$ cat config.mk
export PLATFORM = ihp-sg13g2
export DESIGN_NAME = vedic16_seq_ctrl
export DESIGN_NICKNAME = d
export VERILOG_FILES = /design/src/rtl/vedic_pkg.sv /design/src/rtl/vedic4.sv /design/src/rtl/vedic8.sv /design/src/rtl/vedic16_seq_ctrl.sv
export SDC_FILE = /design/constraint.sdc
export NUM_CORES = 1
export LEC_CHECK = 0
export BUFFER_PORTS_ARGS = -buffer_cell sg13g2_buf_2
export CAP_MARGIN = 10
export CORE_MARGIN = 22
export CORE_UTILIZATION = 40
export DETAILED_ROUTE_END_ITERATION = 12
export PLACE_DENSITY = 0.55
export RECOVER_POWER = 50
export SETUP_SLACK_MARGIN = 0.4
export SLEW_MARGIN = 15
export SYNTH_ARGS = -nofsm -noshare
export SYNTH_HDL_FRONTEND = slang
export SYNTH_SLANG_ARGS = --single-unit
$ cat constraint.sdc
create_clock -name clk -period 11.45 [get_ports clk]
set_clock_uncertainty 0.05 [all_clocks]
set_input_delay 1.145 -clock clk [delete_from_list [all_inputs] [get_ports clk]]
set_output_delay 1.145 -clock clk [all_outputs]
set_load 0.02 [all_outputs]
$ cat src/rtl/vedic_pkg.sv
// Shared types and step helpers for the sequential vedic multiplier.
package vedic_pkg;

  typedef enum logic [1:0] {
    IDLE = 2'd0,
    MUL  = 2'd1,
    DONE = 2'd2
  } state_t;

  localparam int NUM_STEPS = 4;
  localparam int STEP_W    = 2;

  // Step encoding: bit0 picks the high half of a, bit1 the high half of b.
  // s=0 aL*bL, s=1 aH*bL, s=2 aL*bH, s=3 aH*bH.
  function automatic logic step_a_hi(input logic [STEP_W-1:0] s);
    return s[0];
  endfunction

  function automatic logic step_b_hi(input logic [STEP_W-1:0] s);
    return s[1];
  endfunction

  // Weight of each partial product: 0, W, W, 2W.
  function automatic int unsigned step_shift(input logic [STEP_W-1:0] s,
                                             input int unsigned core_w);
    return (32'(s[0]) + 32'(s[1])) * core_w;
  endfunction

endpackage

$ cat src/rtl/vedic4.sv
// 4x4 unsigned vedic core: four 2x2 crosswise products summed by weight.
module vedic4 (
  input  logic [3:0] a,
  input  logic [3:0] b,
  output logic [7:0] p
);
  logic [3:0] pp_ll, pp_hl, pp_lh, pp_hh;

  // Vertical and crosswise 2x2 products, then weighted sum.
  always_comb begin
    pp_ll = {2'b0, a[1:0]} * {2'b0, b[1:0]};
    pp_hl = {2'b0, a[3:2]} * {2'b0, b[1:0]};
    pp_lh = {2'b0, a[1:0]} * {2'b0, b[3:2]};
    pp_hh = {2'b0, a[3:2]} * {2'b0, b[3:2]};
    p = {4'b0, pp_ll} + {2'b0, pp_hl, 2'b0} + {2'b0, pp_lh, 2'b0} + {pp_hh, 4'b0};
  end
endmodule

$ cat src/rtl/vedic8.sv
// 8x8 unsigned vedic core built from four vedic4 blocks.
module vedic8 (
  input  logic [7:0]  a,
  input  logic [7:0]  b,
  output logic [15:0] p
);
  logic [7:0] q_ll, q_hl, q_lh, q_hh;

  vedic4 u_ll (.a(a[3:0]), .b(b[3:0]), .p(q_ll));
  vedic4 u_hl (.a(a[7:4]), .b(b[3:0]), .p(q_hl));
  vedic4 u_lh (.a(a[3:0]), .b(b[7:4]), .p(q_lh));
  vedic4 u_hh (.a(a[7:4]), .b(b[7:4]), .p(q_hh));

  // Weighted sum of the four 4x4 partial products.
  always_comb begin
    p = {8'b0, q_ll} + {4'b0, q_hl, 4'b0} + {4'b0, q_lh, 4'b0} + {q_hh, 8'b0};
  end
endmodule

$ cat src/rtl/vedic16_seq_ctrl.sv
// Low-area 2W x 2W multiplier: one shared vedic core, four partial
// products accumulated over four cycles, valid/ready on both sides.
module vedic16_seq_ctrl
  import vedic_pkg::*;
#(
  parameter int CORE_W = 8
) (
  input  logic                  clk,
  input  logic                  rst,
  input  logic                  in_valid,
  output logic                  in_ready,
  input  logic [2*CORE_W-1:0]   a,
  input  logic [2*CORE_W-1:0]   b,
  output logic                  out_valid,
  input  logic                  out_ready,
  output logic [4*CORE_W-1:0]   p,
  output logic                  busy
);
  localparam int OP_W = 2 * CORE_W;
  localparam int P_W  = 4 * CORE_W;
  localparam int SH_W = $clog2(P_W);
  localparam logic [STEP_W-1:0] LAST_STEP = STEP_W'(NUM_STEPS - 1);

  state_t              state_q, state_d;
  logic [STEP_W-1:0]   s_q, s_d;
  logic [P_W-1:0]      acc_q, acc_d;
  logic [OP_W-1:0]     a_q, a_d, b_q, b_d;

  logic [CORE_W-1:0]   core_a, core_b;
  logic [OP_W-1:0]     core_p;
  logic [P_W-1:0]      core_ext;
  logic [SH_W-1:0]     sh;

  // Operand halves come only from the captured copies, so input changes
  // after acceptance cannot disturb a running product.
  always_comb begin
    core_a = step_a_hi(s_q) ? a_q[OP_W-1:CORE_W] : a_q[CORE_W-1:0];
    core_b = step_b_hi(s_q) ? b_q[OP_W-1:CORE_W] : b_q[CORE_W-1:0];
  end

  generate
    if (CORE_W == 8) begin : g_core8
      vedic8 u_core (.a(core_a), .b(core_b), .p(core_p));
    end else if (CORE_W == 4) begin : g_core4
      vedic4 u_core (.a(core_a), .b(core_b), .p(core_p));
    end else begin : g_core_bad
      $error("vedic16_seq_ctrl: CORE_W must be 4 or 8");
    end
  endgenerate

  // State, step counter, accumulator and captured operands.
  always_ff @(posedge clk) begin
    if (rst) begin
      state_q <= IDLE;
      s_q     <= '0;
      acc_q   <= '0;
      a_q     <= '0;
      b_q     <= '0;
    end else begin
      state_q <= state_d;
      s_q     <= s_d;
      acc_q   <= acc_d;
      a_q     <= a_d;
      b_q     <= b_d;
    end
  end

  // Next state and datapath: capture on accept, one partial product per MUL cycle.
  always_comb begin
    state_d  = state_q;
    s_d      = s_q;
    acc_d    = acc_q;
    a_d      = a_q;
    b_d      = b_q;
    sh       = SH_W'(step_shift(s_q, CORE_W));
    core_ext = {{(P_W-OP_W){1'b0}}, core_p};
    case (state_q)
      IDLE: begin
        if (in_valid && in_ready) begin
          a_d     = a;
          b_d     = b;
          acc_d   = '0;
          s_d     = '0;
          state_d = MUL;
        end
      end
      MUL: begin
        // Full product fits in P_W bits, so the carry-out is dropped.
        acc_d = acc_q + (core_ext << sh);
        s_d   = s_q + 1'b1;
        if (s_q == LAST_STEP) state_d = DONE;
      end
      DONE: begin
        if (out_ready) state_d = IDLE;
      end
      default: state_d = IDLE;
    endcase
  end

  // Outputs decode registered state; in_ready is also held low during reset.
  always_comb begin
    in_ready  = (state_q == IDLE) && !rst;
    out_valid = (state_q == DONE);
    busy      = (state_q != IDLE);
    p         = acc_q;
  end

endmodule
$ cat ihp-sg13g2_excerpts/config.mk
# Some lines of ihp-sg13g2/config.mk
# The design's config.mk overrides what is set with ?=.
export DONT_USE_CELLS += \
sg13g2_lgcp_1 \
sg13g2_sighold \
sg13g2_slgcp_1 \
sg13g2_dfrbp_2
export IO_PLACER_V ?= Metal2
export IO_PLACER_H ?= Metal3
export CORE_MARGIN ?= 17.5
export PLACE_DENSITY ?= 0.65
export MIN_ROUTING_LAYER    ?= Metal2
export MAX_ROUTING_LAYER    ?= Metal5
$ cat ihp-sg13g2_excerpts/tech.lef
# Some lines of ihp-sg13g2/lef/sg13g2_tech.lef
LAYER Metal2
  TYPE ROUTING ;
  DIRECTION VERTICAL ;
  PITCH 0.48 ;
  WIDTH 0.20 ;
END Metal2
LAYER Metal3
  TYPE ROUTING ;
  DIRECTION HORIZONTAL ;
  PITCH 0.42 ;
  WIDTH 0.20 ;
END Metal3
LAYER Metal4
  TYPE ROUTING ;
  DIRECTION VERTICAL ;
  PITCH 0.48 ;
  WIDTH 0.20 ;
END Metal4
LAYER Metal5
  TYPE ROUTING ;
  DIRECTION HORIZONTAL ;
  PITCH 0.42 ;
  WIDTH 0.20 ;
END Metal5
# Some lines of ihp-sg13g2/lef/sg13g2_stdcell.lef
SITE CoreSite
  CLASS CORE ;
  SIZE 0.48 BY 3.78 ;
END CoreSite
$ cat ihp-sg13g2_excerpts/setRC.tcl
# Some lines of ihp-sg13g2/setRC.tcl
# kohm/um and pF/um, for estimates until the routed wires are extracted.
set_layer_rc -layer Metal2 -resistance 2.53519E-03 -capacitance 1.69121E-04
set_layer_rc -layer Metal3 -resistance 1.54329E-03 -capacitance 1.82832E-04
set_layer_rc -layer Metal4 -resistance 6.31424E-04 -capacitance 1.66454E-04
set_layer_rc -layer Metal5 -resistance 6.84051E-04 -capacitance 8.57431E-05
set_wire_rc -signal -resistance 2.07259E-03 -capacitance 1.73072E-04
set_wire_rc -clock -resistance 2.48603E-03 -capacitance 1.44812E-04
$ cat ihp-sg13g2_excerpts/cells.lib
/* An excerpt, not the whole library; the values are those that the flow read. Cells: for some kinds
   of gate, the type with the most total area after synthesis (run 1). Some cells of the worst setup
   path after layout (run 1) are included. Some of that path's arcs have their delay table, in full.
   The other tables are samples, cut to their first index points. Everything else is left out. */
/* ihp-sg13g2/lib/sg13g2_stdcell_typ_1p20V_25C.lib */
library (sg13g2_stdcell_typ_1p20V_25C) {
  delay_model : table_lookup;
  capacitive_load_unit (1,pf);
  leakage_power_unit : "1pW";
  time_unit : "1ns";
  voltage_unit : "1V";
  nom_temperature : 25;
  nom_voltage : 1.2;
  operating_conditions (sg13g2_stdcell_typ_1p20V_25C) {
    process : 1;
    temperature : 25;
    voltage : 1.2;
  }
  lu_table_template (TIMING_DELAY_7x7ds1) {
    variable_1 : input_net_transition;
    variable_2 : total_output_net_capacitance;
  }
  power_lut_template (passive_POWER_7x1ds1) {
    variable_1 : input_transition_time;
  }
  cell (sg13g2_a21oi_2) {
    area : 14.5152;
    pin (Y) {
      direction : "output";
      function : "!((A1*A2)+B1)";
      max_capacitance : 0.6;
      timing () {
        related_pin : "A2";
        timing_sense : negative_unate;
        timing_type : combinational;
        cell_fall (TIMING_DELAY_7x7ds1) {
          index_1 ("0.0186, 0.0966, 0.174, 0.3294, 0.6408, 1.263, 2.5074");
          index_2 ("0.001, 0.0468, 0.078, 0.1296, 0.216, 0.36, 0.6");
          values ( \
            "0.0407251, 0.137925, 0.202065, 0.307787, 0.48467, 0.778815, 1.269", \
            "0.0687005, 0.175312, 0.239961, 0.345859, 0.522582, 0.817359, 1.30722", \
            "0.0866366, 0.20758, 0.274904, 0.381935, 0.558917, 0.853367, 1.34405", \
            "0.11129, 0.26087, 0.336004, 0.449969, 0.630277, 0.925324, 1.41572", \
            "0.144108, 0.344108, 0.436008, 0.566609, 0.763178, 1.06845, 1.56157", \
            "0.187736, 0.467709, 0.587161, 0.751876, 0.984449, 1.32542, 1.84446", \
            "0.247789, 0.635837, 0.80511, 1.02643, 1.32488, 1.7403, 2.3329" \
          );
        }
      }
    }
    pin (A1) {
      direction : "input";
      capacitance : 0.00581304;
    }
    pin (A2) {
      direction : "input";
      capacitance : 0.00608028;
    }
    pin (B1) {
      direction : "input";
      capacitance : 0.00564011;
    }
  }
  cell (sg13g2_and3_1) {
    area : 12.7008;
    pin (X) {
      direction : "output";
      function : "(A*B*C)";
      max_capacitance : 0.3;
      timing () {
        related_pin : "B";
        timing_sense : positive_unate;
        timing_type : combinational;
        cell_fall (TIMING_DELAY_7x7ds1) {
          index_1 ("0.0186, 0.0966, 0.174, 0.3294, 0.6408, 1.263, 2.5074");
          index_2 ("0.001, 0.0234, 0.039, 0.0648, 0.108, 0.18, 0.3");
          values ( \
            "0.0656577, 0.1233, 0.158554, 0.216025, 0.312122, 0.472035, 0.738394", \
            "0.102498, 0.161188, 0.196473, 0.254147, 0.350312, 0.510173, 0.776378", \
            "0.126763, 0.187159, 0.222501, 0.280332, 0.376346, 0.536444, 0.802641", \
            "0.161503, 0.22569, 0.261164, 0.319097, 0.415339, 0.575236, 0.841622", \
            "0.20901, 0.28044, 0.316142, 0.374215, 0.47055, 0.62985, 0.896479", \
            "0.266823, 0.351106, 0.388785, 0.446504, 0.542639, 0.702145, 0.968107", \
            "0.333945, 0.437544, 0.479415, 0.539161, 0.636429, 0.795597, 1.06211" \
          );
        }
      }
    }
    pin (A) {
      direction : "input";
      capacitance : 0.00253572;
    }
    pin (B) {
      direction : "input";
      capacitance : 0.00251441;
    }
    pin (C) {
      direction : "input";
      capacitance : 0.00252248;
    }
  }
  cell (sg13g2_dfrbpq_1) {
    area : 48.9888;
    cell_leakage_power : 510.516;
    pin (Q) {
      direction : "output";
      function : "IQ";
      max_capacitance : 0.3;
    }
    pin (CLK) {
      direction : "input";
      capacitance : 0.00276968;
      internal_power () {
        rise_power (passive_POWER_7x1ds1) {
          index_1 ("0.0186, 0.0966");
          values ( \
            "0.0110468, 0.0106605" \
          );
        }
      }
    }
    pin (D) {
      direction : "input";
      capacitance : 0.00141962;
    }
    pin (RESET_B) {
      direction : "input";
      capacitance : 0.00508666;
    }
    ff (IQ,IQN) {
      clear : "RESET_B'";
      clocked_on : "CLK";
      next_state : "D";
    }
  }
  cell (sg13g2_nand2_1) {
    area : 7.2576;
    cell_leakage_power : 81.2456;
    pin (Y) {
      direction : "output";
      function : "!(A*B)";
      max_capacitance : 0.3;
    }
    pin (A) {
      direction : "input";
      capacitance : 0.00288593;
    }
    pin (B) {
      direction : "input";
      capacitance : 0.00297812;
    }
  }
  cell (sg13g2_nor2_1) {
    area : 7.2576;
    cell_leakage_power : 82.9235;
    pin (Y) {
      direction : "output";
      function : "!(A+B)";
      max_capacitance : 0.3;
    }
    pin (A) {
      direction : "input";
      capacitance : 0.00304068;
    }
    pin (B) {
      direction : "input";
      capacitance : 0.00291906;
    }
  }
  cell (sg13g2_o21ai_1) {
    area : 9.072;
    cell_leakage_power : 126.64;
    pin (Y) {
      direction : "output";
      function : "!((A1+A2)*B1)";
      max_capacitance : 0.3;
    }
    pin (A1) {
      direction : "input";
      capacitance : 0.00337155;
    }
    pin (A2) {
      direction : "input";
      capacitance : 0.0033406;
    }
    pin (B1) {
      direction : "input";
      capacitance : 0.00320963;
    }
  }
  cell (sg13g2_xnor2_1) {
    area : 14.5152;
    cell_leakage_power : 194.767;
    pin (Y) {
      direction : "output";
      function : "!(A^B)";
      max_capacitance : 0.3;
    }
    pin (A) {
      direction : "input";
      capacitance : 0.00562179;
    }
    pin (B) {
      direction : "input";
      capacitance : 0.00508831;
    }
  }
}
* Yosys cells after proc, flatten, opt, wreduce, memory -nomap -nowiden
Cells that the tools add are included.
** Word-level totals
- Bits in registers :: 68
- Input port bits :: 36
- Output and inout port bits :: 35
- Logic and storage cells :: 65
** Operators by class
- $add $sub $neg :: 18
- Multipliers :: 16
- Eq/ne operators :: 6
- Shift operators :: 1
- Multiplexer cells :: 10
- Reduce and logical (&&, ||, !) cells :: 9
** Operators with widths (count)
- multiplier 2 x 2 -> 4 bit :: 16
- one-hot mux 32 bit (2 select lines) :: 1
- adder 32 bit :: 1
- adder 7 x 6 -> 8 bit :: 4
- adder 8 bit :: 4
- 2-to-1 mux 32 bit :: 1
- << shifter 16 x 5 -> 32 bit :: 1
- adder 4 x 6 -> 7 bit :: 4
- adder 16 x 12 -> 16 bit :: 1
- adder 16 bit :: 1
- 2-to-1 mux 8 bit :: 2
- adder 8 x 12 -> 13 bit :: 1
- 2-to-1 mux 2 bit :: 4
- one-hot mux 2 bit (3 select lines) :: 1
- == test 2 bit, second input constant :: 2
- != test 2 bit, second input constant :: 2
- one-hot mux 2 bit (2 select lines) :: 1
- AND reduction 2 bit :: 2
- nonzero test 2 bit :: 2
- AND reduction 3 bit :: 1
- adder 1 x 1 -> 2 bit :: 1
- adder 2 x 1 -> 2 bit, second input constant :: 1
- == test 2 x 1 -> 1 bit, second input constant :: 1
- logical AND 1 bit :: 2
- 3 further kinds :: 3

* Depth between registers and ports, before layout
Gate-level depths: netlist (run 1).
- Word-level depth :: 11
- Mapped depth :: 43
- Mapped depth without buffers :: 35

* By module
From an unflattened synthesis (run 1), not the netlist that was laid out.
** Unflattened totals
- Cells, all modules :: 1338
- Area, all modules :: 15935.3 sq um
** By module, submodules not included
- vedic16_seq_ctrl :: instances 1, cells an instance 755, area each 9854.1 sq um, seq. area each 3331.2 sq um
- vedic4 :: instances 4, cells an instance 99, area each 1054.1 sq um, seq. area each 0.0 sq um
- vedic8 :: instances 1, cells an instance 187, area each 1865.1 sq um, seq. area each 0.0 sq um

* Worst setup path before layout (run 1)
No wires, ideal clock.
- Path type :: reg2reg
- Start point :: register s_q[1]
- End point :: register acc_q[31] (netlist: p[31])
- Setup time :: 0.126 ns
- Data arrival time :: 5.298 ns
- Data required time :: 11.274 ns
- Setup slack :: 5.976 ns
- Cell stages (with the launch flop) :: 42
- Buffers on the path :: 6
- Period minus slack after synthesis :: 5.474 ns
- Cells stage by stage :: dfrbpq_1 > buf_8 > buf_16 > mux2_2 > buf_8 > nor2b_2 > mux2_1 > a221oi_1 > buf_2 > mux2_2 > xnor2_1 > xnor2_1 > and4_1 > or3_1 > a21oi_1 > a21oi_1 > o21ai_1 > and3_2 > [... 6 more ...] > a22oi_1 > a21oi_1 > nor4_2 > or3_1 > a21o_1 > a221oi_1 > o21ai_1 > a21oi_2 > or2_1 > a221oi_1 > or3_1 > buf_4 > a221oi_1 > nor2_2 > mux2_1 > or4_1 > mux2_1 > a21oi_2
** Between the ends
- Cells in the longest elaborated chain, start to end :: 11
- Elaborated cells between the ends (all ways) :: 36
- Classes of those cells :: 17 x add/sub; 16 x mul; 1 x shift; 2 x mux
** RTL lines
- start: declaration :: RTL line vedic16_seq_ctrl.sv:25 : logic [STEP_W-1:0] s_q, s_d;
- start signal: assignment :: RTL line vedic16_seq_ctrl.sv:55 : s_q <= '0;
- start signal: assignment :: RTL line vedic16_seq_ctrl.sv:61 : s_q <= s_d;
- 2-to-1 mux 8 bit :: RTL line vedic16_seq_ctrl.sv:38 : core_b = step_b_hi(s_q) ? b_q[OP_W-1:CORE_W] : b_q[CORE_W-1:0];
- multiplier 2 x 2 -> 4 bit (on tied branches) :: RTL line vedic4.sv:11, vedic4.sv:12
- adder 4 x 6 -> 7 bit :: RTL line vedic4.sv:15 : p = {4'b0, pp_ll} + {2'b0, pp_hl, 2'b0} + {2'b0, pp_lh, 2'b0} + {pp_hh, 4'b0};
- adder 7 x 6 -> 8 bit :: RTL line vedic4.sv:15
- adder 8 bit :: RTL line vedic4.sv:15
- adder 8 x 12 -> 13 bit :: RTL line vedic8.sv:16 : p = {8'b0, q_ll} + {4'b0, q_hl, 4'b0} + {4'b0, q_lh, 4'b0} + {q_hh, 8'b0};
- adder 16 x 12 -> 16 bit :: RTL line vedic8.sv:16
- adder 16 bit :: RTL line vedic8.sv:16
- << shifter 16 x 5 -> 32 bit * :: RTL line vedic16_seq_ctrl.sv:89 : acc_d = acc_q + (core_ext << sh);
- adder 32 bit * :: RTL line vedic16_seq_ctrl.sv:89
- one-hot mux 32 bit (2 select lines) * :: RTL line vedic16_seq_ctrl.sv:77 : case (state_q)
- end signal: assignment :: RTL line vedic16_seq_ctrl.sv:56 : acc_q <= '0;
- end signal: assignment :: RTL line vedic16_seq_ctrl.sv:62 : acc_q <= acc_d;
- end: declaration :: RTL line vedic16_seq_ctrl.sv:26 : logic [P_W-1:0] acc_q, acc_d;
Mark *: on every way between the ends. The rest lies on a longest branch, timed or not.
A chain may end at the register's enable or synchronous reset.

* Worst setup path in the final report (run 1)
Ends and elaborated chain as after synthesis.

* Use of the excerpt's cells after synthesis (run 1)
** Instances and area
- dfrbpq_1 :: count 68, total area 3331.2 sq um
- o21ai_1 :: count 156, total area 1415.2 sq um
- nand2_1 :: count 188, total area 1364.4 sq um
- xnor2_1 :: count 69, total area 1001.5 sq um
- nor2_1 :: count 119, total area 863.7 sq um
- and3_1 :: count 18, total area 228.6 sq um
- a21oi_2 :: count 8, total area 116.1 sq um
- types not in the excerpt (36) :: count 727, total area 7731.4 sq um
- all cells :: count 1353, total area 16052.2 sq um

* Slew, load and delay along the final worst setup path (run 1)
With extracted wires. A load is pins plus wire; the timer also models wire resistance, so a delay can differ from the table's value at that load.
** Start of the path
- Path type :: reg2reg
- Launch clock arrival :: 0.3001 ns
** Arcs
- dfrbpq_1 :: arc CLK to Q, edges rise to rise, input wire delay 0.0000 ns, slew at the input 0.0282 ns, load capacitance 0.0285 pF, cell delay 0.2403 ns, arrival at the output 0.5404 ns
- buf_1 :: arc A to X, edges rise to rise, input wire delay 0.0002 ns, slew at the input 0.1214 ns, load capacitance 0.0378 pF, cell delay 0.1961 ns, arrival at the output 0.7367 ns
- mux2_2 :: arc S to X, edges rise to rise, input wire delay 0.0005 ns, slew at the input 0.1596 ns, load capacitance 0.0306 pF, cell delay 0.1991 ns, arrival at the output 0.9363 ns
- buf_1 :: arc A to X, edges rise to rise, input wire delay 0.0004 ns, slew at the input 0.0810 ns, load capacitance 0.0332 pF, cell delay 0.1695 ns, arrival at the output 1.1061 ns
- nand2_1 :: arc B to Y, edges rise to fall, input wire delay 0.0004 ns, slew at the input 0.1409 ns, load capacitance 0.0342 pF, cell delay 0.2287 ns, arrival at the output 1.3352 ns
- a221oi_1 :: arc B1 to Y, edges fall to rise, input wire delay 0.0001 ns, slew at the input 0.2132 ns, load capacitance 0.0084 pF, cell delay 0.2201 ns, arrival at the output 1.5554 ns
- o21ai_1 :: arc A1 to Y, edges rise to fall, input wire delay 0.0001 ns, slew at the input 0.1706 ns, load capacitance 0.0080 pF, cell delay 0.1252 ns, arrival at the output 1.6808 ns
- a21o_2 :: arc A2 to X, edges fall to fall, input wire delay 0.0000 ns, slew at the input 0.0789 ns, load capacitance 0.0348 pF, cell delay 0.2071 ns, arrival at the output 1.8879 ns
- and3_1 :: arc B to X, edges fall to fall, input wire delay 0.0007 ns, slew at the input 0.0794 ns, load capacitance 0.0036 pF, cell delay 0.1013 ns, arrival at the output 1.9899 ns
- a221oi_1 :: arc B2 to Y, edges fall to rise, input wire delay 0.0000 ns, slew at the input 0.0245 ns, load capacitance 0.0367 pF, cell delay 0.4259 ns, arrival at the output 2.4159 ns
- a22oi_1 :: arc A1 to Y, edges rise to fall, input wire delay 0.0004 ns, slew at the input 0.5056 ns, load capacitance 0.0138 pF, cell delay 0.2514 ns, arrival at the output 2.6677 ns
- o21ai_1 :: arc A1 to Y, edges fall to rise, input wire delay 0.0002 ns, slew at the input 0.1826 ns, load capacitance 0.0258 pF, cell delay 0.3032 ns, arrival at the output 2.9711 ns
- [... 14 more ...]
- a221oi_1 :: arc B1 to Y, edges rise to fall, input wire delay 0.0001 ns, slew at the input 0.0610 ns, load capacitance 0.0122 pF, cell delay 0.1129 ns, arrival at the output 5.5433 ns
- o21ai_1 :: arc A1 to Y, edges fall to rise, input wire delay 0.0001 ns, slew at the input 0.1298 ns, load capacitance 0.0110 pF, cell delay 0.1766 ns, arrival at the output 5.7200 ns
- a21oi_2 :: arc A2 to Y, edges rise to fall, input wire delay 0.0001 ns, slew at the input 0.1447 ns, load capacitance 0.0096 pF, cell delay 0.1014 ns, arrival at the output 5.8216 ns
- or2_1 :: arc B to X, edges fall to fall, input wire delay 0.0001 ns, slew at the input 0.0593 ns, load capacitance 0.0126 pF, cell delay 0.1366 ns, arrival at the output 5.9582 ns
- a221oi_1 :: arc B2 to Y, edges fall to rise, input wire delay 0.0001 ns, slew at the input 0.0554 ns, load capacitance 0.0053 pF, cell delay 0.1592 ns, arrival at the output 6.1175 ns
- or3_1 :: arc B to X, edges rise to rise, input wire delay 0.0000 ns, slew at the input 0.1438 ns, load capacitance 0.0173 pF, cell delay 0.1659 ns, arrival at the output 6.2835 ns
- a221oi_1 :: arc C1 to Y, edges rise to fall, input wire delay 0.0001 ns, slew at the input 0.0797 ns, load capacitance 0.0064 pF, cell delay 0.0613 ns, arrival at the output 6.3449 ns
- nor2_2 :: arc B to Y, edges fall to rise, input wire delay 0.0000 ns, slew at the input 0.0880 ns, load capacitance 0.0249 pF, cell delay 0.1339 ns, arrival at the output 6.4789 ns
- mux2_1 :: arc S to X, edges rise to fall, input wire delay 0.0002 ns, slew at the input 0.1218 ns, load capacitance 0.0042 pF, cell delay 0.1883 ns, arrival at the output 6.6674 ns
- or4_1 :: arc C to X, edges fall to fall, input wire delay 0.0000 ns, slew at the input 0.0380 ns, load capacitance 0.0054 pF, cell delay 0.1898 ns, arrival at the output 6.8572 ns
- mux2_1 :: arc S to X, edges fall to rise, input wire delay 0.0000 ns, slew at the input 0.0484 ns, load capacitance 0.0071 pF, cell delay 0.1472 ns, arrival at the output 7.0044 ns
- a21oi_2 :: arc A1 to Y, edges rise to fall, input wire delay 0.0000 ns, slew at the input 0.0462 ns, load capacitance 0.0022 pF, cell delay 0.0486 ns, arrival at the output 7.0531 ns
** At the end point
- Data arrival time :: 7.0532 ns
- Data required time :: 11.5768 ns
- Setup slack :: 4.5237 ns

==> results of run 1 <==
## registers in the layout, summed over array words and instances (netlist names)
signal and cells:
state_q 2, b_q 16, s_q 2, a_q 16, p 32
## worst max path at each step
stage	slack, ns	cells past startpoint	startpoint	to
finish	4.52	37	s_q[1]	p[31]
global route	3.96	37	s_q[1]	p[31]
CTS	4.60	37	s_q[1]	p[31]
detailed placement	4.67	37	s_q[1]	p[31]
global placement	4.90	37	s_q[1]	p[31]
floorplan	5.98	41	s_q[1]	p[31]
## report_power, final
| group | internal, W | switching [W] |
|---|---|---|
| sequential | 0.000335 | 0.00000680 |
| combinational | 0.0000486 | 0.0000881 |
| clock | 0.000212 | 0.0000944 |
## layout make-up
cell class                 count  area [um^2]
clock buffer                  17        749.3
tie                           68        493.5
multi-input combinational   1131        11370
fill                        2526        21960
timing repair buffer         148         1138
clock inverter                12        65.32
inverter                      42        230.4
sequential                    68         3331
## layer usage
layer	wire [um]	global-route usage, %	up-vias
Metal5	0	0	-
Metal2	17960	18.57	4269
Metal3	18300	14.78	181
Metal1	-	-	4918
Metal4	940	0.05178	0
## per-stage QoR
stage | power (W) | setup WS, ns | hold WS (ns) | util [%] | std cells
floorplan | 0.0004474 | 5.976 | 0.2272 | - | 1420
finish | 0.0007860 | 4.524 | 0.2466 | 44.18 | 1486
detailed placement | 0.0004793 | 4.673 | 0.2422 | 42.27 | 1457
global placement | 0.0004787 | 4.901 | 0.2428 | 42.27 | 1457
CTS | 0.0007926 | 4.598 | 0.2501 | 44.34 | 1486
global route | 0.0008184 | 3.964 | 0.2710 | 44.18 | 1486
## cells by family (layout without fill, tap and decap cells)
| logic type | after synthesis | in the layout | share of synthesized area [%] |
|---|---|---|---|
| flip-flops | 68 | 68 | 20.75 |
| AND/OR/NAND/NOR | 632 | 632 | 34.63 |
| other | 1 | 68 | 0.04521 |
| buffers and inverters | 153 | 219 | 8.364 |
| multiplexers | 37 | 37 | 4.227 |
| AO/OA/AOI/OAI | 365 | 365 | 23.21 |
| XOR/XNOR | 97 | 97 | 8.771 |
## worst reg2reg max path: cells and delay by family, from the launching register on
kind | cells | stage delay [ns]
flip-flops | 1 | 0.24
AND/OR/NAND/NOR | 11 | 1.81
multiplexers | 3 | 0.54
XOR/XNOR | 1 | 0.32
buffers and inverters | 2 | 0.37
AO/OA/AOI/OAI | 20 | 3.47
## cell usage in the layout, fill, tap and decap left out, types with 9 or more instances in the layout
cell type / n
sg13g2_a21o_1: 38
sg13g2_a21oi_1: 92
sg13g2_a221oi_1: 28
sg13g2_a22oi_1: 42
sg13g2_and2_1: 53
sg13g2_and3_1: 18
sg13g2_buf_1: 113
sg13g2_buf_16: 16
sg13g2_buf_2: 35
sg13g2_dfrbpq_1: 68
sg13g2_inv_1: 53
sg13g2_mux2_1: 33
sg13g2_nand2_1: 188
sg13g2_nand2b_1: 57
sg13g2_nand3_1: 35
sg13g2_nand3b_1: 21
sg13g2_nand4_1: 24
sg13g2_nor2_1: 119
sg13g2_nor2b_1: 20
sg13g2_nor3_1: 31
sg13g2_nor4_1: 15
sg13g2_o21ai_1: 156
sg13g2_or2_1: 17
sg13g2_or3_1: 9
sg13g2_tiehi: 68
sg13g2_xnor2_1: 69
sg13g2_xor2_1: 28
==> run summary, run 1 <==
========================================================================================
Outcome                                                                     complete, but fails checks
Violated checks                                                             fanout limit
Number of hold buffers added after cts                                                 0
Final Cell Area                                                               17380 um^2
Maximum number of pins on one net before global-route repair                          17
H-tree lvl count                                                                       4
Post-synth top area share                                                         20.75%
Transition time at the pin with the least slew margin                          0.6096 ns
Launch instance of the worst register-to-register path                            s_q[1]
TritonCTS clock tree                                                               built
Total half-perimeter wirelength after legalization and detailed placement       30890 um
Final ANT Viol Nets                                                                    0
Number of cells on the worst reg-to-reg path                                          37
Number of max-fanout violations in the final report                                    1
Power per cell area                                                         45.22 nW/um^2
Portion of the post-synthesis area used by sequential elements                    20.75%
Worst-Skew Late Latency                                                          0.30 ns
Count of routing violations after the opening detailed-route iteration               445
Vias in the first global route                                                      9305
Largest cells by area after synthesis                                       sg13g2_dfrbpq_1, sg13g2_o21ai_1, sg13g2_nand2_1, sg13g2_xnor2_1, sg13g2_nor2_1
Total Routed Length                                                             37200 um
DIE HEIGHT                                                                      244.3 um
Number of pins with negative max-slew slack in the final report                        0
Top cell by count, worst path                                               sg13g2_a221oi_1
Type of the most critical hold path                                         flop to flop
Final estimated routing congestion in global placement                            0.5244
Total of flip-flops plus latches after synthesis                                      68
Number of cells upsized or downsized after cts                                         0
Std-Cell Rows                                                                         52
Drt wl/cell                                                                     25.03 um
Most frequently used cell type in the post-synthesis netlist                sg13g2_nand2_1
Standard cell area after detailed placement                                   16630 um^2
Area overhead of the layout relative to synthesis                                 8.262%
Initial standard-cell utilization of the core                                     40.80%
Hold endpoint                                                                    b_q[13]
Unrepaired setup endpoints after global routing                                    false
Number of nets at the end of the flow                                               1512
Number of antenna violations at the first check in global routing                      0
Final-layout setup total negative slack                                             0 ns
Worst vdd rail ir drop                                                       0.0009905 V
Class of the most critical setup path                                       flop to flop
Maximum clock frequency                                                        144.4 MHz
Post-CTS setup repair buffer count                                                     0
Die X-Extent                                                                    244.3 um
Total routing resource utilization after global routing                           8.261%
Syn Inst Count                                                                      1353
Via total after detailed routing                                                    9368
Post-route DRC violation count                                                         0
Number of clock buffers inserted by TritonCTS                                         17
IO Port Bufs                                                                          70
Vias per cell                                                                      6.304
Leading cell types by count after synthesis                                 sg13g2_nand2_1, sg13g2_o21ai_1, sg13g2_nor2_1
Leakage power total                                                              1428 nW
Summed instance area of the synthesized netlist                               16050 um^2
Worst-case register-to-register setup slack                                      4.52 ns
Max-slew headroom                                                                 75.69%
CP max-delay cell                                                           sg13g2_a221oi_1
Final worst path period share                                                     60.49%
Worst reg2reg endpoint                                                             p[31]
Max Buffers Root-to-Sink                                                               2
Yosys warns                                                                            1
Crit end category                                                                   flop
Cell depth of the worst min-delay path                                                 2
Library cell occupying the most area in the post-synthesis netlist          sg13g2_dfrbpq_1
Total die area                                                                59700 um^2
Count of endpoints failing hold in the final timing report                             0
Largest delay contributor family on the critical path                       compound AO/OA/AOI/OAI gates
Main flop type after synthesis                                              sg13g2_dfrbpq_1
Global-route wire length before repair                                          57830 um
Final setup violation count                                                            0
CP Data Required Time                                                           11.58 ns
Clock sink count                                                                      68
Number of max-cap violations                                                           0
Worst-path clk slew                                                              0.03 ns
Largest fanout on the critical path                                                    8
Critical hold path startpoint                                                    b_q[13]
Ratio of cells with drive above 1 in the final layout                             5.316%
Arr. time, crit path                                                             7.05 ns
Number of buffer and inverter instances along the worst setup path                     2
Critical path's largest stage delay                                              0.43 ns
Cell chosen for the clock root                                              sg13g2_buf_8
Floorplan Core Area                                                           39340 um^2
Tap cells                                                                              0
Element type at the critical path start                                             flop
Final Critical Period                                                           6.926 ns
Count of TritonRoute iterations in the first routing pass                              4
Total grt overflow                                                                     0
Number of unique standard cell types used by synthesis                                43
Antenna cell count                                                                     0
I/O pin total                                                                         71
Avg Cell Area, Syn                                                            11.87 um^2
========================================================================================
Power figures use the tool's default switching activity.
==> inputs of run 2 (changes only) <==
PLACE_DENSITY = 0.57   (was 0.55)
clock period = 5.9 ns   (was 11.45 ns; I/O delays follow)
==> run summary, run 2 (synthesized netlist as in run 1, its figures left out) <==
========================================================================================
Final worst path period share                                                     103.9%   was 60.49%
Total routing resource utilization after global routing                           9.096%   was 8.261%
Maximum number of pins on one net before global-route repair                          17   unchanged
Leading cell types in the layout, fill and taps excluded                    sg13g2_buf_1, sg13g2_nand2_1, sg13g2_o21ai_1, sg13g2_nor2_1   was sg13g2_nand2_1, sg13g2_o21ai_1, sg13g2_nor2_1, sg13g2_buf_1, sg13g2_a21oi_1
Area of the multi-input gates                                                 11540 um^2   was 11370 um^2
Largest delay contributor family on the critical path                       buffers and inverters   was compound AO/OA/AOI/OAI gates
Metal4 layer wire length in the routed design                                    2274 um   was 940 um
Worst-path clk slew                                                              0.03 ns   about the same
CP Data Required Time                                                            6.02 ns   was 11.58 ns
Type of the most critical hold path                                         flop to flop   unchanged
Count of routing violations after the opening detailed-route iteration               632   was 445
Worst vdd rail ir drop                                                        0.003085 V   was 0.0009905 V
IO Port Bufs                                                                          70   unchanged
Number of nets at the end of the flow                                               1792   was 1512
Count of TritonRoute iterations in the first routing pass                              5   was 4
Power per cell area                                                         79.56 nW/um^2   was 45.22 nW/um^2
Drt wl/cell                                                                     23.29 um   was 25.03 um
Via total after detailed routing                                                   10740   was 9368
Largest fanout on the critical path                                                    8   unchanged
Sequential Power Share                                                             42.1%   was 43.4%
Routed Metal2 length                                                            19980 um   was 17960 um
Die X-Extent                                                                    244.3 um   unchanged
Global-route wire length before repair                                          64600 um   was 57830 um
Crit end category                                                                   flop   unchanged
Area overhead of the layout relative to synthesis                                 23.38%   was 8.262%
Power dissipated by switching net loads                                      0.0003870 W   was 0.0001893 W
Power after layout                                                            0.001576 W   was 0.0007860 W
Maximum clock frequency                                                        163.2 MHz   was 144.4 MHz
Final cell count without fillers                                                    1766   was 1486
Max-slew headroom                                                                 85.18%   was 75.69%
Total half-perimeter wirelength after legalization and detailed placement       31250 um   was 30890 um
Number of max-cap violations                                                           0   unchanged
Final ANT Viol Nets                                                                    0   unchanged
Element type at the critical path start                                             flop   unchanged
Worst path setup slack after routing                                          -0.2277 ns   was 4.524 ns
Final Critical Period                                                           6.128 ns   was 6.926 ns
Outcome                                                                     complete, but fails checks   unchanged
Most common cell after layout, fill and taps aside                          sg13g2_buf_1   was sg13g2_nand2_1
Footprint of the flip-flops and latches                                        3335 um^2   was 3331 um^2
Part of the total power dissipated in combinational logic                          19.9%   was 17.4%
Number of max-fanout violations in the final report                                    1   unchanged
Fraction of power spent switching nets                                            24.55%   was 24.08%
Max Buffers Root-to-Sink                                                               2   unchanged
Filler Cells Inserted                                                               2445   was 2526
Final estimated routing congestion in global placement                            0.5129   was 0.5244
Violated checks                                                             fanout limit, setup timing   was fanout limit
Number of flip-flops in the largest register                                          32   unchanged
Total die area                                                                59700 um^2   unchanged
Top cell by count, worst path                                               sg13g2_buf_1   was sg13g2_a221oi_1
Initial standard-cell utilization of the core                                     40.80%   unchanged
Ratio of cells with drive above 1 in the final layout                             10.02%   was 5.316%
Vias per cell                                                                      6.083   was 6.304
H-tree lvl count                                                                       4   unchanged
Clock sink count                                                                      68   unchanged
Internal Dissipation                                                          0.001188 W   was 0.0005953 W
Final setup violation count                                                            4   was 0
Worst-Skew Late Latency                                                          0.30 ns   about the same
Arr. time, crit path                                                             6.25 ns   was 7.05 ns
Floorplan Core Area                                                           39340 um^2   unchanged
Leakage power total                                                              1300 nW   was 1428 nW
Tap cells                                                                              0   unchanged
Antenna cell count                                                                     0   unchanged
Total grt overflow                                                                     0   unchanged
Transition time at the pin with the least slew margin                          0.3716 ns   was 0.6096 ns
Number of clock buffers inserted by TritonCTS                                         17   unchanged
Cell Count Post-Placement                                                           1550   was 1457
DIE HEIGHT                                                                      244.3 um   unchanged
Hold WS                                                                        0.2559 ns   was 0.2466 ns
Class of the most critical setup path                                       flop to flop   unchanged
CP max-delay cell                                                           sg13g2_a221oi_1   unchanged
Post-route DRC violation count                                                         0   unchanged
Std-Cell Rows                                                                         52   unchanged
Metal3 layer wire length in the routed design                                   18610 um   was 18300 um
Count of endpoints failing hold in the final timing report                             0   unchanged
Clk network pwr share                                                              38.0%   was 39.2%
Total Routed Length                                                             41130 um   was 37200 um
Number of antenna violations at the first check in global routing                      0   unchanged
TritonCTS clock tree                                                               built   unchanged
Cell chosen for the clock root                                              sg13g2_buf_8   unchanged
Number of buffer and inverter instances along the worst setup path                    31   was 2
Vias in the first global route                                                     10450   was 9305
Number of pins with negative max-slew slack in the final report                        0   unchanged
Unrepaired setup endpoints after global routing                                     true   was false
Critical path's largest stage delay                                              0.23 ns   was 0.43 ns
I/O pin total                                                                         71   unchanged
========================================================================================
==> run 2: cell count changes in the layout (fill, tap and decap cells not counted), sizes merged <==
cell,delta
buf,+280
==> run 2: worst reg2reg max path: cells and delay by family, from the launching register on <==
kind,cells,stage delay [ns]
buf+inv,31,2.44
xor+xnor,3,0.42
compound gates,15,1.95
flops,1,0.22
simple gates,8,0.73
mux,1,0.20
==> run 2: repair_timing <==
action / 4_1_cts / 5_1_grt
endpoints found under the setup margin: 6 / 9
hold buffers: 0 / 0
pin swaps: 54 / 55
setup buffers: 143 / 44
gates resized for setup: 53 / 30
==> run 2: per-layer routing <==
metal / share of wire, % / global-route usage (%)
Metal2: 49 / 21.53
Metal4: 5.5 / 0.3403
Metal5: 0.65 / 0.1347
Metal3: 45 / 15.07
==> run 2: area by class of cell <==
cell class              count  share of cell area (%)
clock buffers              17                   3.783
repair buffers            428                   17.13
inverters                  42                   1.163
multi-input cells        1131                   58.27
flip-flops and latches     68                   16.84
clock inverters            12                  0.3298
tie cells                  68                   2.492
==> run 2: worst paths after layout <==
| path | startpoint | end | slack (ns) | depth (start not counted) |
|---|---|---|---|---|
| hold reg to reg | b_q[5] | b_q[5] | 0.26 | 2 |
| hold / removal | b_q[5] | b_q[5] | 0.26 | 2 |
| setup reg to reg | s_q[1] | p[18] | -0.23 | 58 |
| setup / recovery | s_q[1] | p[18] | -0.23 | 58 |
==> run 2: power groups by stage <==
stage	sequential, W	combinational [W]	clock, W
global placement	0.000668	0.000274	0
detailed placement	0.000668	0.000275	0
global route	0.000665	0.000346	0.000629
floorplan	0.000664	0.000204	0
finish	0.000663	0.000314	0.000599
CTS	0.000663	0.000299	0.000609
==> run 2: stage by stage <==
stage	setup TNS, ns	setup WS [ns]	area (um^2)	util, %
3_3_place_gp	0	0.03278	17360	44.12
4_1_cts	0	0.2090	19450	49.43
3_5_place_dp	-0.1358	-0.1358	17360	44.12
5_1_grt	-3.454	-0.7292	19810	50.35
2_1_floorplan	0	0.4262	16540	-
6_report	-0.4769	-0.2277	19810	50.35
==> inputs of run 3 (changes only) <==
CORE_UTILIZATION = 58   (was 40)
PLACE_DENSITY = 0.79   (was 0.57)
==> run summary, run 3 (synthesized netlist as in run 1, its figures left out) <==
========================================================================================
Outcome                                                                     complete, but fails checks   unchanged
Violated checks                                                             fanout limit, setup timing   unchanged
Metal4 layer wire length in the routed design                                    4400 um   was 2274 um
Routed Metal2 length                                                            20140 um   was 19980 um
Antenna cell count                                                                     0   unchanged
Number of pins with negative max-slew slack in the final report                        0   unchanged
Total die area                                                                44260 um^2   was 59700 um^2
CP Data Required Time                                                            6.03 ns   was 6.02 ns
Via total after detailed routing                                                   11320   was 10740
Max Buffers Root-to-Sink                                                               2   unchanged
Die X-Extent                                                                    210.4 um   was 244.3 um
Total half-perimeter wirelength after legalization and detailed placement       29780 um   was 31250 um
Part of the total power dissipated in combinational logic                          20.6%   was 19.9%
Final cell count without fillers                                                    1741   was 1766
Drt wl/cell                                                                     24.35 um   was 23.29 um
Leakage power total                                                             565.8 nW   was 1300 nW
Power dissipated by switching net loads                                      0.0003914 W   was 0.0003870 W
TritonCTS clock tree                                                               built   unchanged
Final setup violation count                                                            7   was 4
Number of clock buffers inserted by TritonCTS                                         17   unchanged
Clk network pwr share                                                              37.5%   was 38.0%
Ratio of cells with drive above 1 in the final layout                             12.18%   was 10.02%
IO Port Bufs                                                                          70   unchanged
Worst path setup slack after routing                                          -0.4475 ns   was -0.2277 ns
Total Routed Length                                                             42390 um   was 41130 um
Number of max-fanout violations in the final report                                    1   unchanged
Top cell by count, worst path                                               sg13g2_buf_1   unchanged
Initial standard-cell utilization of the core                                     59.47%   was 40.80%
Class of the most critical setup path                                       flop to flop   unchanged
Area overhead of the layout relative to synthesis                                 23.17%   was 23.38%
Power per cell area                                                         80.13 nW/um^2   was 79.56 nW/um^2
Count of endpoints failing hold in the final timing report                             0   unchanged
H-tree lvl count                                                                       4   unchanged
Number of nets at the end of the flow                                               1767   was 1792
Sequential Power Share                                                             41.9%   was 42.1%
Clock sink count                                                                      68   unchanged
Maximum clock frequency                                                        157.5 MHz   was 163.2 MHz
Max-slew headroom                                                                 86.79%   was 85.18%
Leading cell types in the layout, fill and taps excluded                    sg13g2_buf_1, sg13g2_nand2_1, sg13g2_o21ai_1, sg13g2_nor2_1, sg13g2_buf_2   was sg13g2_buf_1, sg13g2_nand2_1, sg13g2_o21ai_1, sg13g2_nor2_1
Type of the most critical hold path                                         flop to flop   unchanged
Fraction of power spent switching nets                                            24.70%   was 24.55%
Unrepaired setup endpoints after global routing                                     true   unchanged
Number of buffer and inverter instances along the worst setup path                    37   was 31
Worst vdd rail ir drop                                                        0.003500 V   was 0.003085 V
Total routing resource utilization after global routing                           11.97%   was 9.096%
Element type at the critical path start                                             flop   unchanged
DIE HEIGHT                                                                      210.4 um   was 244.3 um
Floorplan Core Area                                                           26990 um^2   was 39340 um^2
Std-Cell Rows                                                                         43   was 52
Post-route DRC violation count                                                         0   unchanged
Vias per cell                                                                      6.501   was 6.083
Final Cell Area                                                               19770 um^2   was 19810 um^2
Final worst path period share                                                     107.6%   was 103.9%
Crit end category                                                                   flop   unchanged
Critical path's largest stage delay                                              0.22 ns   was 0.23 ns
Worst setup slack after placement                                             -0.1083 ns   was -0.1358 ns
Most common cell after layout, fill and taps aside                          sg13g2_buf_1   unchanged
Worst-path clk slew                                                              0.03 ns   about the same
Number of flip-flops in the largest register                                          32   unchanged
I/O pin total                                                                         71   unchanged
Count of routing violations after the opening detailed-route iteration               937   was 632
Largest delay contributor family on the critical path                       buffers and inverters   unchanged
Global-route wire length before repair                                          64120 um   was 64600 um
Final Critical Period                                                           6.348 ns   was 6.128 ns
Arr. time, crit path                                                             6.48 ns   was 6.25 ns
Metal3 layer wire length in the routed design                                   17680 um   was 18610 um
Final ANT Viol Nets                                                                    0   unchanged
Count of TritonRoute iterations in the first routing pass                              5   unchanged
Maximum number of pins on one net before global-route repair                          17   unchanged
Total grt overflow                                                                     0   unchanged
Transition time at the pin with the least slew margin                          0.3311 ns   was 0.3716 ns
Number of antenna violations at the first check in global routing                      0   unchanged
CP max-delay cell                                                           sg13g2_dfrbpq_2   was sg13g2_a221oi_1
Worst-Skew Late Latency                                                          0.30 ns   about the same
Tap cells                                                                              0   unchanged
Final estimated routing congestion in global placement                            0.5400   was 0.5129
Hold WS                                                                        0.2565 ns   was 0.2559 ns
Vias in the first global route                                                     10390   was 10450
Internal Dissipation                                                          0.001193 W   was 0.001188 W
Number of max-cap violations                                                           0   unchanged
Filler Cells Inserted                                                               1316   was 2445
Largest fanout on the critical path                                                    7   was 8
Cell chosen for the clock root                                              sg13g2_buf_8   unchanged
Standard cell area after detailed placement                                   17170 um^2   was 17360 um^2
Cell Count Post-Placement                                                           1529   was 1550
========================================================================================
==> run 3: changes by cell type in the layout (fill, tap and decap cells not counted), moves of 3 or more <==
cell and delta:
sg13g2_nor4_1 -4, sg13g2_buf_1 -43, sg13g2_buf_2 +18, sg13g2_nor2_2 +3, sg13g2_nor4_2 +4, sg13g2_a21oi_1 -6
sg13g2_nand2_1 -3, sg13g2_nand2_2 +3, sg13g2_nor2_1 -3, sg13g2_a21oi_2 +6
==> run 3: cell type report <==
type	count	area [um^2]	area share [%]
Clock buffer	17	749.3	3.790
Clock inverter	12	65.32	0.3303
Inverter	42	230.4	1.165
Multi-Input combinational cell	1131	11650	58.90
Sequential cell	68	3335	16.87
Tie cell	68	493.5	2.496
Timing Repair Buffer	403	3253	16.45
==> run 3: timing repair <==
action	CTS	global route
hold buffers	0	0
cloned	0	0
setup endpoints to repair	6	11
resized for setup	50	63
pin swaps	63	70
endpoints found under the hold margin	0	0
setup buffers	127	56
==> run 3: tightest hold or removal path, delay by kind of cell (launching register included) <==
kind / cells / cell delay, ns
AOI/OAI and AO/OA: 1 / 0.05
and+or+nand+nor: 1 / 0.04
DFF: 1 / 0.18
==> run 3: per-stage QoR <==
stage	util (%)	setup TNS, ns	total power [W]
after floorplan	-	0	0.0008680
after global placement	63.59	0	0.0009281
after detailed placement	63.59	-0.1083	0.0009350
after CTS	70.91	0	0.001553
after global routing	73.25	-4.697	0.001635
final	73.25	-1.901	0.001585
==> run 3: per-layer routing <==
layer   vias up  global-route usage [%]  share of wire, %
Metal1     5431                       -                 -
Metal4       24                  0.9479                10
Metal2     5119                   30.14                48
Metal3      744                   18.16                42
Metal5        -                 0.06270              0.39
==> run 3: power by group through the flow <==
| stage | logic [W] | registers, W | clock network [W] |
|---|---|---|---|
| after floorplan | 0.000204 | 0.000664 | 0 |
| after global placement | 0.000261 | 0.000667 | 0 |
| after detailed placement | 0.000267 | 0.000668 | 0 |
| after CTS | 0.000292 | 0.000663 | 0.000598 |
| after global routing | 0.000353 | 0.000666 | 0.000617 |
| final | 0.000326 | 0.000664 | 0.000594 |
==> run 3: path summary, 6_finish.rpt <==
kind | start | end | slack (ns) | cells after the start
max | s_q[1] | p[14] | -0.45 | 62
min reg2reg | b_q[5] | b_q[5] | 0.26 | 2
max reg2reg | s_q[1] | p[14] | -0.45 | 62
min | b_q[5] | b_q[5] | 0.26 | 2
